File: config.mk
export PLATFORM = ihp-sg13g2
export DESIGN_NAME = accum_sequencer_flat
export DESIGN_NICKNAME = d
export VERILOG_FILES = /design/src/rtl/accum_sequencer_if.sv /design/src/rtl/accum_sequencer.sv /design/src/flat_wrapper.sv
export SDC_FILE = /design/constraint.sdc
export NUM_CORES = 1
export LEC_CHECK = 0
export ABC_AREA = 1
export BUFFER_PORTS_ARGS = -buffer_cell sg13g2_buf_2
export CAP_MARGIN = 25
export CORE_MARGIN = 20
export CORE_UTILIZATION = 58
export CTS_CLUSTER_DIAMETER = 50
export DETAILED_ROUTE_END_ITERATION = 16
export HOLD_SLACK_MARGIN = 0.02
export PLACE_DENSITY = 0.91
export REMOVE_ABC_BUFFERS = 1
export SETUP_SLACK_MARGIN = 0.3
export SYNTH_ARGS = -nofsm -noshare
export SYNTH_HDL_FRONTEND = slang
export SYNTH_SLANG_ARGS = --single-unit
File: constraint.sdc
create_clock -name clk -period 2.91 [get_ports clk]
set_input_delay 0 -clock clk [delete_from_list [all_inputs] [get_ports clk]]
set_output_delay 0 -clock clk [all_outputs]
set_load 0.1 [all_outputs]
File: src/rtl/accum_sequencer_if.sv
// Accumulator buffer port bundle: one read port (data returned a cycle after the strobe)
// and one write port, each two 32-bit columns wide.
interface accum_sequencer_if #(
    parameter int unsigned ADDR_W = 8
) ();
    logic              acc_rd_en;
    logic [ADDR_W-1:0] acc_rd_addr;
    logic [31:0]       acc_rd_data0;
    logic [31:0]       acc_rd_data1;
    logic              acc_wr_en;
    logic [ADDR_W-1:0] acc_wr_addr;
    logic [31:0]       acc_wr_data0;
    logic [31:0]       acc_wr_data1;

    modport master (
        output acc_rd_en, acc_rd_addr, acc_wr_en, acc_wr_addr, acc_wr_data0, acc_wr_data1,
        input  acc_rd_data0, acc_rd_data1
    );

    modport slave (
        input  acc_rd_en, acc_rd_addr, acc_wr_en, acc_wr_addr, acc_wr_data0, acc_wr_data1,
        output acc_rd_data0, acc_rd_data1
    );
endinterface

File: src/rtl/accum_sequencer.sv
// Result-capture sequencer: clears the alignment stage, then streams aligned row pairs into
// the accumulator buffer through a 3-stage overwrite / read-modify-write pipeline.
module accum_sequencer #(
    parameter int unsigned ADDR_W  = 8,
    parameter int unsigned ROWS_W  = 8,
    parameter int unsigned TIMEOUT = 64
) (
    input  logic              clk,
    input  logic              reset,
    input  logic              start,
    input  logic [ADDR_W-1:0] cfg_base_addr,
    input  logic [ROWS_W-1:0] cfg_rows,
    input  logic              cfg_accumulate,
    output logic              align_clear,
    input  logic              aligned_valid,
    input  logic [15:0]       align_col0,
    input  logic [15:0]       align_col1,
    accum_sequencer_if.master acc,
    output logic              busy,
    output logic              done,
    output logic              err_timeout
);

    localparam int unsigned TW = $clog2(TIMEOUT + 1);

    typedef enum logic [2:0] {StIdle, StClear, StCollect, StDrain, StDone} state_e;

    state_e            state_q, state_d;
    logic [ADDR_W-1:0] base_q;
    logic [ROWS_W-1:0] rows_q;
    logic              accum_q;
    logic [ROWS_W-1:0] row_idx_q, row_idx_d;
    logic [TW-1:0]     tcnt_q, tcnt_d;
    logic              latch_cfg;
    logic              accept;

    // Stage 1 issues the read, stage 2 sees read data, the write register is stage 3.
    logic              s1_valid_q, s2_valid_q;
    logic [ADDR_W-1:0] s1_addr_q, s2_addr_q;
    logic [15:0]       s1_col0_q, s1_col1_q, s2_col0_q, s2_col1_q;
    logic              wr_en_q;
    logic [ADDR_W-1:0] wr_addr_q;
    logic [31:0]       wr_data0_q, wr_data1_q;
    logic [31:0]       wr_data0_d, wr_data1_d;

    always_comb begin
        state_d     = state_q;
        row_idx_d   = row_idx_q;
        tcnt_d      = tcnt_q;
        latch_cfg   = 1'b0;
        accept      = 1'b0;
        align_clear = 1'b0;
        busy        = 1'b1;
        done        = 1'b0;
        err_timeout = 1'b0;
        unique case (state_q)
            StIdle: begin
                busy = 1'b0;
                if (start) begin
                    state_d   = StClear;
                    latch_cfg = 1'b1;
                    row_idx_d = '0;
                    tcnt_d    = '0;
                end
            end
            StClear: begin
                align_clear = 1'b1;
                state_d     = (rows_q == '0) ? StDone : StCollect;
            end
            StCollect: begin
                if (aligned_valid) begin
                    accept    = 1'b1;
                    row_idx_d = row_idx_q + 1'b1;
                    tcnt_d    = '0;
                    if (row_idx_d == rows_q) state_d = StDrain;
                end else if (tcnt_q == TW'(TIMEOUT - 1)) begin
                    err_timeout = 1'b1;
                    state_d     = StDrain;
                end else begin
                    tcnt_d = tcnt_q + 1'b1;
                end
            end
            StDrain: begin
                if (!s1_valid_q && !s2_valid_q) state_d = StDone;
            end
            StDone: begin
                done    = 1'b1;
                state_d = StIdle;
            end
            default: state_d = StIdle;
        endcase
    end

    always_ff @(posedge clk) begin
        if (reset) begin
            state_q   <= StIdle;
            row_idx_q <= '0;
            tcnt_q    <= '0;
            base_q    <= '0;
            rows_q    <= '0;
            accum_q   <= 1'b0;
        end else begin
            state_q   <= state_d;
            row_idx_q <= row_idx_d;
            tcnt_q    <= tcnt_d;
            if (latch_cfg) begin
                base_q  <= cfg_base_addr;
                rows_q  <= cfg_rows;
                accum_q <= cfg_accumulate;
            end
        end
    end

    // Overwrite mode never reads, so the buffer term drops out entirely.
    always_comb begin
        wr_data0_d = {{16{s2_col0_q[15]}}, s2_col0_q};
        wr_data1_d = {{16{s2_col1_q[15]}}, s2_col1_q};
        if (accum_q) begin
            wr_data0_d = acc.acc_rd_data0 + wr_data0_d;
            wr_data1_d = acc.acc_rd_data1 + wr_data1_d;
        end
    end

    always_ff @(posedge clk) begin
        if (reset) begin
            s1_valid_q <= 1'b0;
            s1_addr_q  <= '0;
            s1_col0_q  <= '0;
            s1_col1_q  <= '0;
            s2_valid_q <= 1'b0;
            s2_addr_q  <= '0;
            s2_col0_q  <= '0;
            s2_col1_q  <= '0;
            wr_en_q    <= 1'b0;
            wr_addr_q  <= '0;
            wr_data0_q <= '0;
            wr_data1_q <= '0;
        end else begin
            s1_valid_q <= accept;
            if (accept) begin
                s1_addr_q <= base_q + ADDR_W'(row_idx_q);
                s1_col0_q <= align_col0;
                s1_col1_q <= align_col1;
            end
            s2_valid_q <= s1_valid_q;
            if (s1_valid_q) begin
                s2_addr_q <= s1_addr_q;
                s2_col0_q <= s1_col0_q;
                s2_col1_q <= s1_col1_q;
            end
            wr_en_q <= s2_valid_q;
            if (s2_valid_q) begin
                wr_addr_q  <= s2_addr_q;
                wr_data0_q <= wr_data0_d;
                wr_data1_q <= wr_data1_d;
            end
        end
    end

    assign acc.acc_rd_en    = s1_valid_q & accum_q;
    assign acc.acc_rd_addr  = s1_addr_q;
    assign acc.acc_wr_en    = wr_en_q;
    assign acc.acc_wr_addr  = wr_addr_q;
    assign acc.acc_wr_data0 = wr_data0_q;
    assign acc.acc_wr_data1 = wr_data1_q;

endmodule
File: src/flat_wrapper.sv
// flat-port wrapper written by rule: the top's interface ports become plain ports
module accum_sequencer_flat 
#(
    parameter int unsigned ADDR_W  = 8,
    parameter int unsigned ROWS_W  = 8,
    parameter int unsigned TIMEOUT = 64
)
  (clk, reset, start, cfg_base_addr, cfg_rows, cfg_accumulate, align_clear, aligned_valid, align_col0, align_col1, busy, done, err_timeout, acc_acc_rd_en, acc_acc_rd_addr, acc_acc_wr_en, acc_acc_wr_addr, acc_acc_wr_data0, acc_acc_wr_data1, acc_acc_rd_data0, acc_acc_rd_data1);
  accum_sequencer_if #(.ADDR_W(ADDR_W)) acc_i ();
  input  logic clk;
  input  logic reset;
  input  logic start;
  input  logic [ADDR_W-1:0] cfg_base_addr;
  input  logic [ROWS_W-1:0] cfg_rows;
  input  logic cfg_accumulate;
  output logic align_clear;
  input  logic aligned_valid;
  input  logic [15:0] align_col0;
  input  logic [15:0] align_col1;
  output logic busy;
  output logic done;
  output logic err_timeout;
  output wire logic [$bits(acc_i.acc_rd_en)-1:0] acc_acc_rd_en;
  output wire logic [$bits(acc_i.acc_rd_addr)-1:0] acc_acc_rd_addr;
  output wire logic [$bits(acc_i.acc_wr_en)-1:0] acc_acc_wr_en;
  output wire logic [$bits(acc_i.acc_wr_addr)-1:0] acc_acc_wr_addr;
  output wire logic [$bits(acc_i.acc_wr_data0)-1:0] acc_acc_wr_data0;
  output wire logic [$bits(acc_i.acc_wr_data1)-1:0] acc_acc_wr_data1;
  input wire logic [$bits(acc_i.acc_rd_data0)-1:0] acc_acc_rd_data0;
  input wire logic [$bits(acc_i.acc_rd_data1)-1:0] acc_acc_rd_data1;
  assign acc_acc_rd_en = acc_i.acc_rd_en;
  assign acc_acc_rd_addr = acc_i.acc_rd_addr;
  assign acc_acc_wr_en = acc_i.acc_wr_en;
  assign acc_acc_wr_addr = acc_i.acc_wr_addr;
  assign acc_acc_wr_data0 = acc_i.acc_wr_data0;
  assign acc_acc_wr_data1 = acc_i.acc_wr_data1;
  assign acc_i.acc_rd_data0 = acc_acc_rd_data0;
  assign acc_i.acc_rd_data1 = acc_acc_rd_data1;
  accum_sequencer #(.ADDR_W(ADDR_W), .ROWS_W(ROWS_W), .TIMEOUT(TIMEOUT)) u_core (.clk(clk), .reset(reset), .start(start), .cfg_base_addr(cfg_base_addr), .cfg_rows(cfg_rows), .cfg_accumulate(cfg_accumulate), .align_clear(align_clear), .aligned_valid(aligned_valid), .align_col0(align_col0), .align_col1(align_col1), .acc(acc_i), .busy(busy), .done(done), .err_timeout(err_timeout));
endmodule
==> qor.json, run 1 <==
{
  "tritoncts_num_sinks": {"value": 190},
  "max_freq": {"value": 378, "unit": "MHz"},
  "share_of_post_route_cells_with_drive_strength_above_1": {"value": 15.8, "unit": "%"},
  "worst_slew_pin_slew": {"value": 0.335, "unit": "ns"},
  "numPortBuffers": {"value": 202},
  "end_kind": {"value": "flop"},
  "detailed_placement_hpwl": {"value": 35200, "unit": "um"},
  "wire_length_of_the_first_global_routing_pass": {"value": 76400, "unit": "um"},
  "drv_fanout": {"value": 1},
  "io_pins": {"value": 203},
  "min-delay-path-class": {"value": "primary input to flop"},
  "power.ir.vdd_worst": {"value": 5.48, "unit": "mV"},
  "post_synthesis_xor_xnor_area_fraction": {"value": 6.02, "unit": "%"},
  "floorplan.die_area": {"value": 0.0515, "unit": "mm2"},
  "number_of_antenna_violations_at_the_first_check_in_global_routing": {"value": 0},
  "std_cell_rows": {"value": 48},
  "clkSlewWorstSetupHoldPaths": {"value": 0.03, "unit": "ns"},
  "initial_core_util": {"value": 59.9, "unit": "%"},
  "grt_pass1_vias": {"value": 11100},
  "dpl-instance-area": {"value": 0.0234, "unit": "mm2"},
  "failing_checks": {"value": "max-fanout violations"},
  "maximum_net_fanout_on_the_critical_path": {"value": 4},
  "htree_levels": {"value": 5},
  "synthesis.yosys.warnings": {"value": 1},
  "routed_length_on_metal4": {"value": 3880, "unit": "um"},
  "ys_dominant_reg_cell": {"value": "dfrbpq_1"},
  "rsz0062_at_grt": {"value": "true"},
  "drt_first_pass_iters": {"value": 5},
  "cts_tree": {"value": "built"},
  "power.total": {"value": 8.55, "unit": "mW"},
  "drv_cap": {"value": 0},
  "timing_max_transition_violations_final": {"value": 0},
  "grt_overflow_total": {"value": 0},
  "synth_comb_area_leader": {"value": "compound AO/OA/AOI/OAI gates"},
  "placeable_core_region": {"value": 0.0338, "unit": "mm2"},
  "clock_path_buffers": {"value": 3},
  "synth_simple_gate_area_share": {"value": 16.4, "unit": "%"},
  "detail_route.vias_per_cell": {"value": 5.90},
  "ys_types": {"value": 28},
  "drtIter0Drc": {"value": 897},
  "setup_violations": {"value": 0},
  "area_delta_synth_final": {"value": 32.0, "unit": "%"},
  "place_congestion": {"value": 0.554},
  "period_needed": {"value": 2.65, "unit": "ns"},
  "critical_path_required": {"value": 3.16, "unit": "ns"},
  "post-route-period-util": {"value": 90.9, "unit": "%"},
  "synth_compound_gate_area_share": {"value": 22.8, "unit": "%"},
  "pin_count_of_the_biggest_net_entering_global_routing": {"value": 17},
  "post_synth_mux_area_share": {"value": 0, "unit": "%"},
  "crit_type": {"value": "flop to flop"},
  "ant_nets": {"value": 0},
  "clkLatencyLatePin": {"value": 0.37, "unit": "ns"},
  "die_x": {"value": 227, "unit": "um"},
  "antennaDiodeCount": {"value": 0},
  "wl_per_cell": {"value": 24.9, "unit": "um"},
  "fill_cells": {"value": 1304},
  "run_status": {"value": "finished, violations left"},
  "dr_total_vias": {"value": 11900},
  "worst_clock_skew": {"value": 0.00805, "unit": "ns"},
  "worstPathArrival": {"value": 2.90, "unit": "ns"},
  "powerDensity": {"value": 320, "unit": "mW/mm2"},
  "cpPeakStageDelay": {"value": 0.20, "unit": "ns"},
  "cts_root_buf": {"value": "buf_8"},
  "final_wirelength": {"value": 50400, "unit": "um"},
  "fp.dieH": {"value": 227, "unit": "um"},
  "mostFrequentLayoutCells": {"value": "a21oi_1, o21ai_1, buf_2"},
  "cpMaxStageDelayCell": {"value": "dfrbpq_2"},
  "post-route-cell-area": {"value": 0.0267, "unit": "mm2"},
  "crit_path_frequent_cell": {"value": "nand2_2"},
  "tap_cells": {"value": 0},
  "synth_cells": {"value": 1431},
  "synthesis.area": {"value": 0.0203, "unit": "mm2"},
  "startpoint_type": {"value": "flop"},
  "layout.cells.most_common": {"value": "a21oi_1"},
  "tot_gr_track_use": {"value": 12.6, "unit": "%"},
  "fin_tns_setup": {"value": 0, "unit": "ns"},
  "power_leakage": {"value": 658, "unit": "nW"},
  "postSynthAreaPerCell": {"value": 14.2, "unit": "um2"},
  "metal2Wirelength": {"value": 27200, "unit": "um"},
  "remaining_drc_errors": {"value": 0},
  "fin_nets": {"value": 2141},
  "yosysSeqAreaShare": {"value": 46.0, "unit": "%"},
  "slew_headroom": {"value": 86.6, "unit": "%"},
  "synth_seq_cells": {"value": 190},
  "dr_wl_metal3": {"value": 19300, "unit": "um"},
  "cts_buffers": {"value": 49},
  "final-hold-violation-count": {"value": 0}
}
==> cells by family (layout without fill, tap and decap cells) <==
group | after synthesis | in the layout
flops | 190 | 190
simple gates | 398 | 398
other cells | 1 | 190
buf+inv | 256 | 660
xor+xnor | 84 | 84
compound gates | 502 | 502
==> where the power goes <==
group	switching, mW	internal [mW]
Combinational	1.32	0.612
Clock	0.836	1.63
Sequential	0.148	4.00
==> stage by stage <==
| stage | hold slack (ns) | util, % | worst slack (ns) | std cells |
|---|---|---|---|---|
| floorplan | 0.0527 | - | 0.260 | 1542 |
| global route | 0.0430 | 79.1 | 0.0636 | 2024 |
| detailed placement | 0.145 | 69.4 | 0.373 | 1851 |
| global placement | 0.141 | 69.4 | 0.480 | 1851 |
| CTS | 0.0268 | 78.2 | 0.308 | 1993 |
| finish | 0.0578 | 79.1 | 0.265 | 2024 |
==> synthesized netlist by cell type (2+ instances only) <==
cell type / instances / area, um2
nand3b_1: 10 / 127
buf_1: 59 / 428
nand2_1: 163 / 1180
o21ai_1: 231 / 2100
inv_1: 178 / 969
nor2b_1: 12 / 109
nand4_1: 6 / 65.3
a21o_1: 8 / 102
nand2b_1: 28 / 254
nand3_1: 44 / 399
nand2_2: 39 / 425
a221oi_1: 3 / 43.5
xnor2_1: 35 / 508
nor3_1: 20 / 181
a21oi_2: 3 / 43.5
xor2_1: 49 / 711
a21oi_1: 251 / 2280
a22oi_1: 6 / 65.1
buf_2: 2 / 18.1
dfrbpq_1: 190 / 9310
and2_1: 5 / 45.4
buf_8: 11 / 259
nor2_1: 67 / 486
nand2b_2: 3 / 43.5
dlygate4sd2_1: 2 / 29.0
buf_4: 4 / 58.1
==> path summary, 6_finish.rpt <==
| path | depth (start not counted) | slack (ns) | endpoint | startpoint |
|---|---|---|---|---|
| setup reg to reg | 29 | 0.26 | u_core.acc.acc_wr_data1[30]$_SDFFE_PP0P_ | u_core.s2_col1_q[1]$_SDFFE_PP0P_ |
| setup / recovery | 29 | 0.26 | u_core.acc.acc_wr_data1[30]$_SDFFE_PP0P_ | u_core.s2_col1_q[1]$_SDFFE_PP0P_ |
| hold / removal | 5 | 0.06 | u_core.acc.acc_wr_data0[15]$_SDFFE_PP0P_ | acc_acc_rd_data0[14] |
| hold reg to reg | 2 | 0.29 | u_core.s1_col0_q[4]$_SDFFE_PP0P_ | u_core.s1_col0_q[4]$_SDFFE_PP0P_ |
==> critical path, delay by kind of cell (launching register included) <==
kind | cells | cell delay, ns
compound gates | 1 | 0.07
xor+xnor | 1 | 0.16
flops | 1 | 0.20
simple gates | 27 | 2.09
==> per-layer routing <==
metal   global-route usage (%)  vias to the layer above  share of wire [%]
Metal5                       0                        -              0.038
Metal4                   0.786                        6                7.7
Metal1                       -                     5874                  -
Metal3                    17.0                      641                 38
Metal2                    34.7                     5421                 54
==> area by class of cell <==
class | instances | area, um2 | share of cell area, %
tie cells | 190 | 1380 | 5.16
flip-flops and latches | 190 | 9320 | 34.9
multi-input cells | 984 | 9240 | 34.6
repair buffers | 431 | 4300 | 16.1
clock buffers | 49 | 1500 | 5.63
inverters | 178 | 971 | 3.63
clock inverters | 2 | 10.9 | 0.0407
==> flip-flops by register name (all words and copies together) (netlist names) <==
signal                   cells
u_core.acc.acc_rd_addr       8
u_core.acc.acc_wr_addr       8
u_core.acc.acc_wr_data0     32
u_core.acc.acc_wr_data1     32
u_core.acc.acc_wr_en         1
u_core.accum_q               1
u_core.base_q                8
u_core.row_idx_q             8
u_core.rows_q                8
u_core.s1_col0_q            16
u_core.s1_col1_q            16
u_core.s1_valid_q            1
u_core.s2_addr_q             8
u_core.s2_col0_q            16
u_core.s2_col1_q            16
u_core.s2_valid_q            1
u_core.state_q               3
u_core.tcnt_q                7
==> timing repair <==
action / in CTS / in global routing
setup endpoints to repair: 1 / 17
endpoints found under the hold margin: 95 / 0
hold buffers: 89 / 0
pin swaps: 1 / 13
setup buffers: 2 / 31
gates resized for setup: 0 / 23
Note: power is estimated with default switching activity, not from simulation.
==> inputs of run 2 (changes only) <==
--- a/config.mk
+++ b/config.mk
@@ -6,14 +6,14 @@
 export NUM_CORES = 1
 export LEC_CHECK = 0
 export ABC_AREA = 1
-export BUFFER_PORTS_ARGS = -buffer_cell sg13g2_buf_2
 export CAP_MARGIN = 25
 export CORE_MARGIN = 20
-export CORE_UTILIZATION = 58
+export CORE_UTILIZATION = 63
 export CTS_CLUSTER_DIAMETER = 50
 export DETAILED_ROUTE_END_ITERATION = 16
+export DONT_BUFFER_PORTS = 1
 export HOLD_SLACK_MARGIN = 0.02
-export PLACE_DENSITY = 0.91
+export PLACE_DENSITY = 0.9
 export REMOVE_ABC_BUFFERS = 1
 export SETUP_SLACK_MARGIN = 0.3
 export SYNTH_ARGS = -nofsm -noshare
==> constraint.sdc (replaced) <==
create_clock -name clk -period 3.04 [get_ports clk]
set_input_delay 0 -clock clk [delete_from_list [all_inputs] [get_ports clk]]
set_output_delay 0 -clock clk [all_outputs]
set_load 0.1 [all_outputs]
==> run 2 against run 1 <==
  * Register-to-register slack improved by 0.08 ns
  * Highest routed layer unchanged
  * The run ends with negative hold slack, max-fanout violations unresolved
  * Critical path depth unchanged
  * Sequential share of layout area increased by 1.8 points
  * Die area decreased by 6.6%
  * Clock skew about the same
  * First-iteration DRC count increased by 0.22%
  * Combinational power decreased by 18%
==> qor.json, run 2 (synthesis results as in run 1) <==
{
  "fin_nets": {"value": 1964, "change": "-8.3%"},
  "p_sw": {"value": 2.21, "unit": "mW", "change": "-4.1%"},
  "critical_path_required": {"value": 3.28, "unit": "ns", "change": "+0.12 ns"},
  "detailed_placement_hpwl": {"value": 33100, "unit": "um", "change": "-5.9%"},
  "p_sw_share": {"value": 27.0, "unit": "%", "change": "+0.15 points"},
  "tritoncts_num_sinks": {"value": 190, "change": "unchanged"},
  "area_delta_synth_final": {"value": 25.4, "unit": "%"},
  "mostFrequentLayoutCells": {"value": "a21oi_1, o21ai_1, tiehi"},
  "numPortBuffers": {"value": 0, "change": "-100%"},
  "tot_gr_track_use": {"value": 13.7, "unit": "%", "change": "+1.1 points"},
  "drv_cap": {"value": 0, "change": "unchanged"},
  "clkLatencyLatePin": {"value": 0.37, "unit": "ns", "change": "about the same"},
  "post-route-cell-area": {"value": 0.0254, "unit": "mm2", "change": "-5.0%"},
  "combined_area_of_the_multi_input_logic_cells": {"value": 0.00924, "unit": "mm2", "change": "about the same"},
  "floorplan.die_area": {"value": 0.0481, "unit": "mm2", "change": "-6.6%"},
  "drtIter0Drc": {"value": 899, "change": "+0.22%"},
  "htree_levels": {"value": 5, "change": "unchanged"},
  "comb_power_share": {"value": 19.4, "unit": "%", "change": "-3.1 points"},
  "worstPathArrival": {"value": 2.94, "unit": "ns", "change": "+0.04 ns"},
  "maximum_net_fanout_on_the_critical_path": {"value": 4, "change": "unchanged"},
  "min-delay-path-class": {"value": "primary input to flop"},
  "setup_slack": {"value": 0.347, "unit": "ns", "change": "+0.0826 ns"},
  "run_status": {"value": "finished, violations left"},
  "grt_overflow_total": {"value": 0, "change": "unchanged"},
  "final-hold-violation-count": {"value": 1, "change": "+1"},
  "cts_tree": {"value": "built"},
  "seq_power_share": {"value": 51.5, "unit": "%", "change": "+2.9 points"},
  "pwr-share-clk": {"value": 29.1, "unit": "%", "change": "+0.2 points"},
  "fin_tns_setup": {"value": 0, "unit": "ns", "change": "unchanged"},
  "power.ir.vdd_worst": {"value": 6.37, "unit": "mV", "change": "+16%"},
  "register_area": {"value": 0.00931, "unit": "mm2", "change": "about the same"},
  "drt_first_pass_iters": {"value": 5, "change": "unchanged"},
  "layout.cells.most_common": {"value": "a21oi_1"},
  "grt_pass1_vias": {"value": 10900, "change": "-2.1%"},
  "die_x": {"value": 219, "unit": "um", "change": "-3.3%"},
  "rsz0062_at_grt": {"value": "true"},
  "fill_cells": {"value": 1046, "change": "-20%"},
  "end_kind": {"value": "flop"},
  "dr_total_vias": {"value": 11700, "change": "-2.2%"},
  "worst_slew_pin_slew": {"value": 0.501, "unit": "ns", "change": "+0.166 ns"},
  "period_needed": {"value": 2.69, "unit": "ns", "change": "+0.0474 ns"},
  "routed_length_on_metal4": {"value": 5090, "unit": "um", "change": "+31%"},
  "remaining_drc_errors": {"value": 0, "change": "unchanged"},
  "timing_max_transition_violations_final": {"value": 0, "change": "unchanged"},
  "cpPeakStageDelay": {"value": 0.20, "unit": "ns", "change": "about the same"},
  "detail_route.vias_per_cell": {"value": 6.32, "change": "+7.2%"},
  "failing_checks": {"value": "negative hold slack, max-fanout violations"},
  "number_of_antenna_violations_at_the_first_check_in_global_routing": {"value": 0, "change": "unchanged"},
  "initial_core_util": {"value": 65.1, "unit": "%", "change": "+5.1 points"},
  "slew_headroom": {"value": 80.0, "unit": "%", "change": "-6.6 points"},
  "ant_nets": {"value": 0, "change": "unchanged"},
  "power.total": {"value": 8.15, "unit": "mW", "change": "-4.6%"},
  "crit_path_frequent_cell": {"value": "nand2_2"},
  "tap_cells": {"value": 0, "change": "unchanged"},
  "wl_per_cell": {"value": 28.3, "unit": "um", "change": "+14%"},
  "final_wirelength": {"value": 52200, "unit": "um", "change": "+3.6%"},
  "max_freq": {"value": 371, "unit": "MHz", "change": "-1.8%"},
  "p_int": {"value": 5.95, "unit": "mW", "change": "-4.8%"},
  "power_leakage": {"value": 580, "unit": "nW", "change": "-12%"},
  "std_cell_rows": {"value": 46, "change": "-4.2%"},
  "final_util": {"value": 81.6, "unit": "%", "change": "+2.5 points"},
  "cts_buffers": {"value": 49, "change": "unchanged"},
  "io_pins": {"value": 203, "change": "unchanged"},
  "wire_length_of_the_first_global_routing_pass": {"value": 77100, "unit": "um", "change": "+0.87%"},
  "clock_path_buffers": {"value": 3, "change": "unchanged"},
  "place_congestion": {"value": 0.549, "change": "-0.85%"},
  "worst_clock_skew": {"value": 0.00755, "unit": "ns", "change": "-0.000496 ns"},
  "share_of_post_route_cells_with_drive_strength_above_1": {"value": 6.28, "unit": "%", "change": "-9.5 points"},
  "setup_violations": {"value": 0, "change": "unchanged"},
  "pin_count_of_the_biggest_net_entering_global_routing": {"value": 47, "change": "+30"},
  "fin_hold_ws": {"value": -0.00130, "unit": "ns", "change": "-0.0591 ns"},
  "cts_root_buf": {"value": "buf_8"},
  "dpl-instance-area": {"value": 0.0216, "unit": "mm2", "change": "-8.0%"},
  "crit_type": {"value": "flop to flop"},
  "drv_fanout": {"value": 1, "change": "unchanged"},
  "metal2Wirelength": {"value": 26300, "unit": "um", "change": "-3.2%"},
  "dr_wl_metal3": {"value": 20800, "unit": "um", "change": "+7.3%"},
  "post-route-period-util": {"value": 88.6, "unit": "%", "change": "-2.3 points"},
  "placeable_core_region": {"value": 0.0311, "unit": "mm2", "change": "-7.9%"},
  "startpoint_type": {"value": "flop"},
  "routed.top_layer": {"value": "Metal5"},
  "powerDensity": {"value": 321, "unit": "mW/mm2", "change": "+0.37%"},
  "antennaDiodeCount": {"value": 0, "change": "unchanged"},
  "post-place-ws": {"value": 0.487, "unit": "ns", "change": "+0.114 ns"},
  "cpMaxStageDelayCell": {"value": "dfrbpq_2"},
  "fp.dieH": {"value": 219, "unit": "um", "change": "-3.3%"},
  "clkSlewWorstSetupHoldPaths": {"value": 0.03, "unit": "ns", "change": "about the same"}
}
-- run 2: cell type report --
class | count | share of cell area, %
sequential | 190 | 36.7
tie | 190 | 5.43
clock inverter | 2 | 0.0429
inverter | 178 | 3.82
timing repair buffer | 254 | 11.7
clock buffer | 49 | 5.92
multi-input combinational | 984 | 36.4
-- run 2: critical path: cells and delay by family (launching register included) --
family / cells / cell delay, ns
AOI/OAI and AO/OA: 1 / 0.09
xor gates and xnor gates: 1 / 0.14
DFF: 1 / 0.20
and+or+nand+nor: 27 / 2.13
-- run 2: worst paths after layout --
kind                                          from                                       end  slack [ns]  cells past startpoint
setup / recovery  u_core.s2_col1_q[1]$_SDFFE_PP0P_  u_core.acc.acc_wr_data1[30]$_SDFFE_PP0P_        0.35                     29
hold / removal                acc_acc_rd_data1[19]  u_core.acc.acc_wr_data1[21]$_SDFFE_PP0P_      -0.001                      5
setup reg to reg  u_core.s2_col1_q[1]$_SDFFE_PP0P_  u_core.acc.acc_wr_data1[30]$_SDFFE_PP0P_        0.35                     29
hold reg to reg   u_core.s1_col0_q[0]$_SDFFE_PP0P_          u_core.s1_col0_q[0]$_SDFFE_PP0P_        0.29                      2
-- run 2: layer usage --
metal	vias up	global-route usage, %
Metal2	5381	36.5
Metal1	5521	-
Metal3	761	19.1
Metal5	-	0
Metal4	14	1.43
-- run 2: repair_timing --
action,4_1_cts,5_1_grt
hold endpoints to repair,134,2
setup buffers,0,20
endpoints found under the setup margin,0,20
resized for setup,0,22
hold buffers,126,2
-- run 2: power groups by stage --
stage / Combinational (mW) / Sequential [mW] / Clock (mW)
2_1_floorplan: 0.938 / 4.22 / 0
3_3_place_gp: 1.23 / 4.22 / 0
3_5_place_dp: 1.29 / 4.23 / 0
4_1_cts: 1.48 / 4.20 / 2.36
5_1_grt: 1.73 / 4.23 / 2.48
6_report: 1.58 / 4.20 / 2.37
-- run 2: per-stage QoR --
step | hold slack [ns] | cells
finish | -0.00130 | 1847
global route | -0.00852 | 1847
CTS | 0.0217 | 1820
detailed placement | 0.0899 | 1643
global placement | 0.0835 | 1643
floorplan | 0.0527 | 1542
==> inputs of run 3 (changes only) <==
--- a/config.mk
+++ b/config.mk
@@ -6,14 +6,14 @@
 export NUM_CORES = 1
 export LEC_CHECK = 0
 export ABC_AREA = 1
+export BUFFER_PORTS_ARGS = -buffer_cell sg13g2_buf_2
 export CAP_MARGIN = 25
 export CORE_MARGIN = 20
-export CORE_UTILIZATION = 63
+export CORE_UTILIZATION = 58
 export CTS_CLUSTER_DIAMETER = 50
 export DETAILED_ROUTE_END_ITERATION = 16
-export DONT_BUFFER_PORTS = 1
 export HOLD_SLACK_MARGIN = 0.02
-export PLACE_DENSITY = 0.9
+export PLACE_DENSITY = 0.85
 export REMOVE_ABC_BUFFERS = 1
 export SETUP_SLACK_MARGIN = 0.3
 export SYNTH_ARGS = -nofsm -noshare
==> run 3 against run 2 <==
  * The run ends with max-fanout violations unresolved
  * Final cell count rose by 8.2%
  * Utilization decreased by 3.1 points
  * Combinational power rose by 13%
  * Worst setup slack improved by 0.12 ns
  * Total power down 0.67%
  * Design area is 4.4% higher
  * Maximum frequency increased by 4.5%
  * Critical path depth did not move
  * Flip-flop and latch count stayed put
  * Largest power group unchanged
==> qor.json, run 3 (synthesis results as in run 1) <==
{
  "hold_path_end": {"value": "u_core.acc.acc_wr_data1[16]$_SDFFE_PP0P_"},
  "startpoint_type": {"value": "flop"},
  "initial_core_util": {"value": 59.9, "unit": "%", "change": "-5.1 points"},
  "max_freq": {"value": 388, "unit": "MHz", "change": "+4.5%"},
  "drtIter0Drc": {"value": 595, "change": "-34%"},
  "htree_levels": {"value": 5, "change": "unchanged"},
  "pin_count_of_the_biggest_net_entering_global_routing": {"value": 17, "change": "-64%"},
  "std_cell_rows": {"value": 48, "change": "+4.3%"},
  "holdCritStartpoint": {"value": "acc_acc_rd_data1[16]"},
  "post-place-ws": {"value": 0.484, "unit": "ns", "change": "-0.00294 ns"},
  "detail_route.vias_per_cell": {"value": 5.68, "change": "-10%"},
  "io_pins": {"value": 203, "change": "unchanged"},
  "grt_overflow_total": {"value": 0, "change": "unchanged"},
  "cts_buffers": {"value": 49, "change": "unchanged"},
  "grt_pass1_vias": {"value": 11200, "change": "+2.5%"},
  "power.ir.vdd_worst": {"value": 6.09, "unit": "mV", "change": "-4.4%"},
  "final_wirelength": {"value": 47300, "unit": "um", "change": "-9.4%"},
  "final_util": {"value": 78.4, "unit": "%", "change": "-3.1 points"},
  "fp.dieH": {"value": 227, "unit": "um", "change": "+3.5%"},
  "tot_gr_track_use": {"value": 12.0, "unit": "%", "change": "-1.7 points"},
  "clkLatencyLatePin": {"value": 0.37, "unit": "ns", "change": "about the same"},
  "numPortBuffers": {"value": 202, "change": "+202"},
  "worst_slew_pin_slew": {"value": 0.348, "unit": "ns", "change": "-0.153 ns"},
  "period_needed": {"value": 2.58, "unit": "ns", "change": "-0.117 ns"},
  "wire_length_of_the_first_global_routing_pass": {"value": 73200, "unit": "um", "change": "-5.1%"},
  "power_leakage": {"value": 653, "unit": "nW", "change": "+13%"},
  "remaining_drc_errors": {"value": 0, "change": "unchanged"},
  "worstPathArrival": {"value": 2.82, "unit": "ns", "change": "-0.12 ns"},
  "clock_path_buffers": {"value": 3, "change": "unchanged"},
  "end_kind": {"value": "flop"},
  "drv_fanout": {"value": 1, "change": "unchanged"},
  "worst_r2r_path_depth": {"value": 29, "change": "unchanged"},
  "setup_violations": {"value": 0, "change": "unchanged"},
  "run_status": {"value": "finished, violations left"},
  "drt_first_pass_iters": {"value": 4, "change": "-1"},
  "timing_max_transition_violations_final": {"value": 0, "change": "unchanged"},
  "wl_per_cell": {"value": 23.7, "unit": "um", "change": "-16%"},
  "dr_total_vias": {"value": 11300, "change": "-2.9%"},
  "number_of_antenna_violations_at_the_first_check_in_global_routing": {"value": 0, "change": "unchanged"},
  "crit_type": {"value": "flop to flop"},
  "area_delta_synth_final": {"value": 30.9, "unit": "%"},
  "cts_root_buf": {"value": "buf_8"},
  "reg2reg_setup_slack": {"value": 0.46, "unit": "ns", "change": "+0.12 ns"},
  "share_of_post_route_cells_with_drive_strength_above_1": {"value": 15.8, "unit": "%", "change": "+9.5 points"},
  "powerDensity": {"value": 306, "unit": "mW/mm2", "change": "-4.8%"},
  "post-route-cell-area": {"value": 0.0265, "unit": "mm2", "change": "+4.4%"},
  "critical_path_required": {"value": 3.29, "unit": "ns", "change": "about the same"},
  "detailed_placement_hpwl": {"value": 34900, "unit": "um", "change": "+5.7%"},
  "tritoncts_num_sinks": {"value": 190, "change": "unchanged"},
  "cpMaxStageDelayCell": {"value": "dfrbpq_2"},
  "setup_slack": {"value": 0.464, "unit": "ns", "change": "+0.117 ns"},
  "placeable_core_region": {"value": 0.0338, "unit": "mm2", "change": "+8.5%"},
  "rsz0062_at_grt": {"value": "true"},
  "drv_cap": {"value": 0, "change": "unchanged"},
  "slew_headroom": {"value": 86.1, "unit": "%", "change": "+6.1 points"},
  "ant_nets": {"value": 0, "change": "unchanged"},
  "worst_clock_skew": {"value": 0.00648, "unit": "ns", "change": "-0.00108 ns"},
  "dpl-instance-area": {"value": 0.0234, "unit": "mm2", "change": "+8.6%"},
  "place_congestion": {"value": 0.551, "change": "+0.31%"},
  "failing_checks": {"value": "max-fanout violations"},
  "maximum_net_fanout_on_the_critical_path": {"value": 4, "change": "unchanged"},
  "die_x": {"value": 227, "unit": "um", "change": "+3.5%"},
  "layout.cells.most_common": {"value": "a21oi_1"},
  "fin_tns_setup": {"value": 0, "unit": "ns", "change": "unchanged"},
  "cts_tree": {"value": "built"},
  "fin_nets": {"value": 2115, "change": "+7.7%"},
  "crit_path_frequent_cell": {"value": "nand2_2"},
  "mostFrequentLayoutCells": {"value": "a21oi_1, o21ai_1, buf_2"},
  "final-hold-violation-count": {"value": 0, "change": "-1"},
  "cpPeakStageDelay": {"value": 0.20, "unit": "ns", "change": "about the same"},
  "clkSlewWorstSetupHoldPaths": {"value": 0.03, "unit": "ns", "change": "about the same"},
  "floorplan.die_area": {"value": 0.0515, "unit": "mm2", "change": "+7.0%"},
  "worstReg2RegEnd": {"value": "u_core.acc.acc_wr_data1[30]$_SDFFE_PP0P_"},
  "whs_path_depth": {"value": 6, "change": "+1"},
  "min-delay-path-class": {"value": "primary input to flop"},
  "reg_to_reg_start": {"value": "u_core.s2_col1_q[1]$_SDFFE_PP0P_"},
  "tap_cells": {"value": 0, "change": "unchanged"},
  "antennaDiodeCount": {"value": 0, "change": "unchanged"},
  "critPathLaunch": {"value": "u_core.s2_col1_q[1]$_SDFFE_PP0P_"},
  "post-route-period-util": {"value": 84.7, "unit": "%", "change": "-3.8 points"}
}
## run 3: cell count changes in the layout (fill, tap and decap cells not counted), sizes merged
cell,previous run,this run
buf,178,367
dlygate4sd3,125,87
## run 3: timing repair
item                                    4_1_cts  5_1_grt
hold buffers                                 88        0
endpoints found under the setup margin        0        9
endpoints found under the hold margin        97        0
setup buffers                                 0       13
gates resized for setup                       0       20
## run 3: worst max path at each step
| stage | to | depth (start not counted) |
|---|---|---|
| after floorplan | u_core.row_idx_q[2]$_SDFFE_PP0P_ | 9 |
| after global placement | u_core.acc.acc_wr_data0[30]$_SDFFE_PP0P_ | 30 |
| after detailed placement | u_core.acc.acc_wr_data0[27]$_SDFFE_PP0P_ | 31 |
| after CTS | u_core.acc.acc_wr_data1[24]$_SDFFE_PP0P_ | 27 |
| after global routing | u_core.acc.acc_wr_data0[30]$_SDFFE_PP0P_ | 31 |
| final | u_core.acc.acc_wr_data1[30]$_SDFFE_PP0P_ | 29 |
## run 3: final cells by class
type | instances | area (um2)
Sequential cell | 190 | 9310
Multi-Input combinational cell | 984 | 9240
Fill cell | 1416 | 7280
Timing Repair Buffer | 405 | 4100
Clock buffer | 49 | 1500
Tie cell | 190 | 1380
Inverter | 178 | 969
Clock inverter | 2 | 10.9
## run 3: power breakdown
group	internal, mW	switching [mW]
clock	1.56	0.788
combinational	0.571	1.21
sequential	3.83	0.133
## run 3: worst max-delay path: cells and delay by family, from the launching register on
| kind | cells | cell delay (ns) |
|---|---|---|
| flip-flops | 1 | 0.20 |
| XOR/XNOR | 1 | 0.14 |
| AO/OA/AOI/OAI | 1 | 0.07 |
| AND/OR/NAND/NOR | 27 | 2.05 |
## run 3: layer usage
| layer | share of wire [%] | wire length [um] | global-route usage (%) |
|---|---|---|---|
| Metal5 | 0 | 0 | 0 |
| Metal2 | 54 | 25600 | 31.8 |
| Metal3 | 40 | 19000 | 17.1 |
| Metal4 | 5.6 | 2660 | 0.735 |
## run 3: metrics by stage
stage               power (mW)  hold WS, ns  instances
finish                    8.10       0.0460       1998
global route              8.40       0.0558       1998
CTS                       8.06       0.0246       1986
detailed placement        5.63        0.173       1847
global placement          5.56        0.166       1847
floorplan                 5.16       0.0527       1542
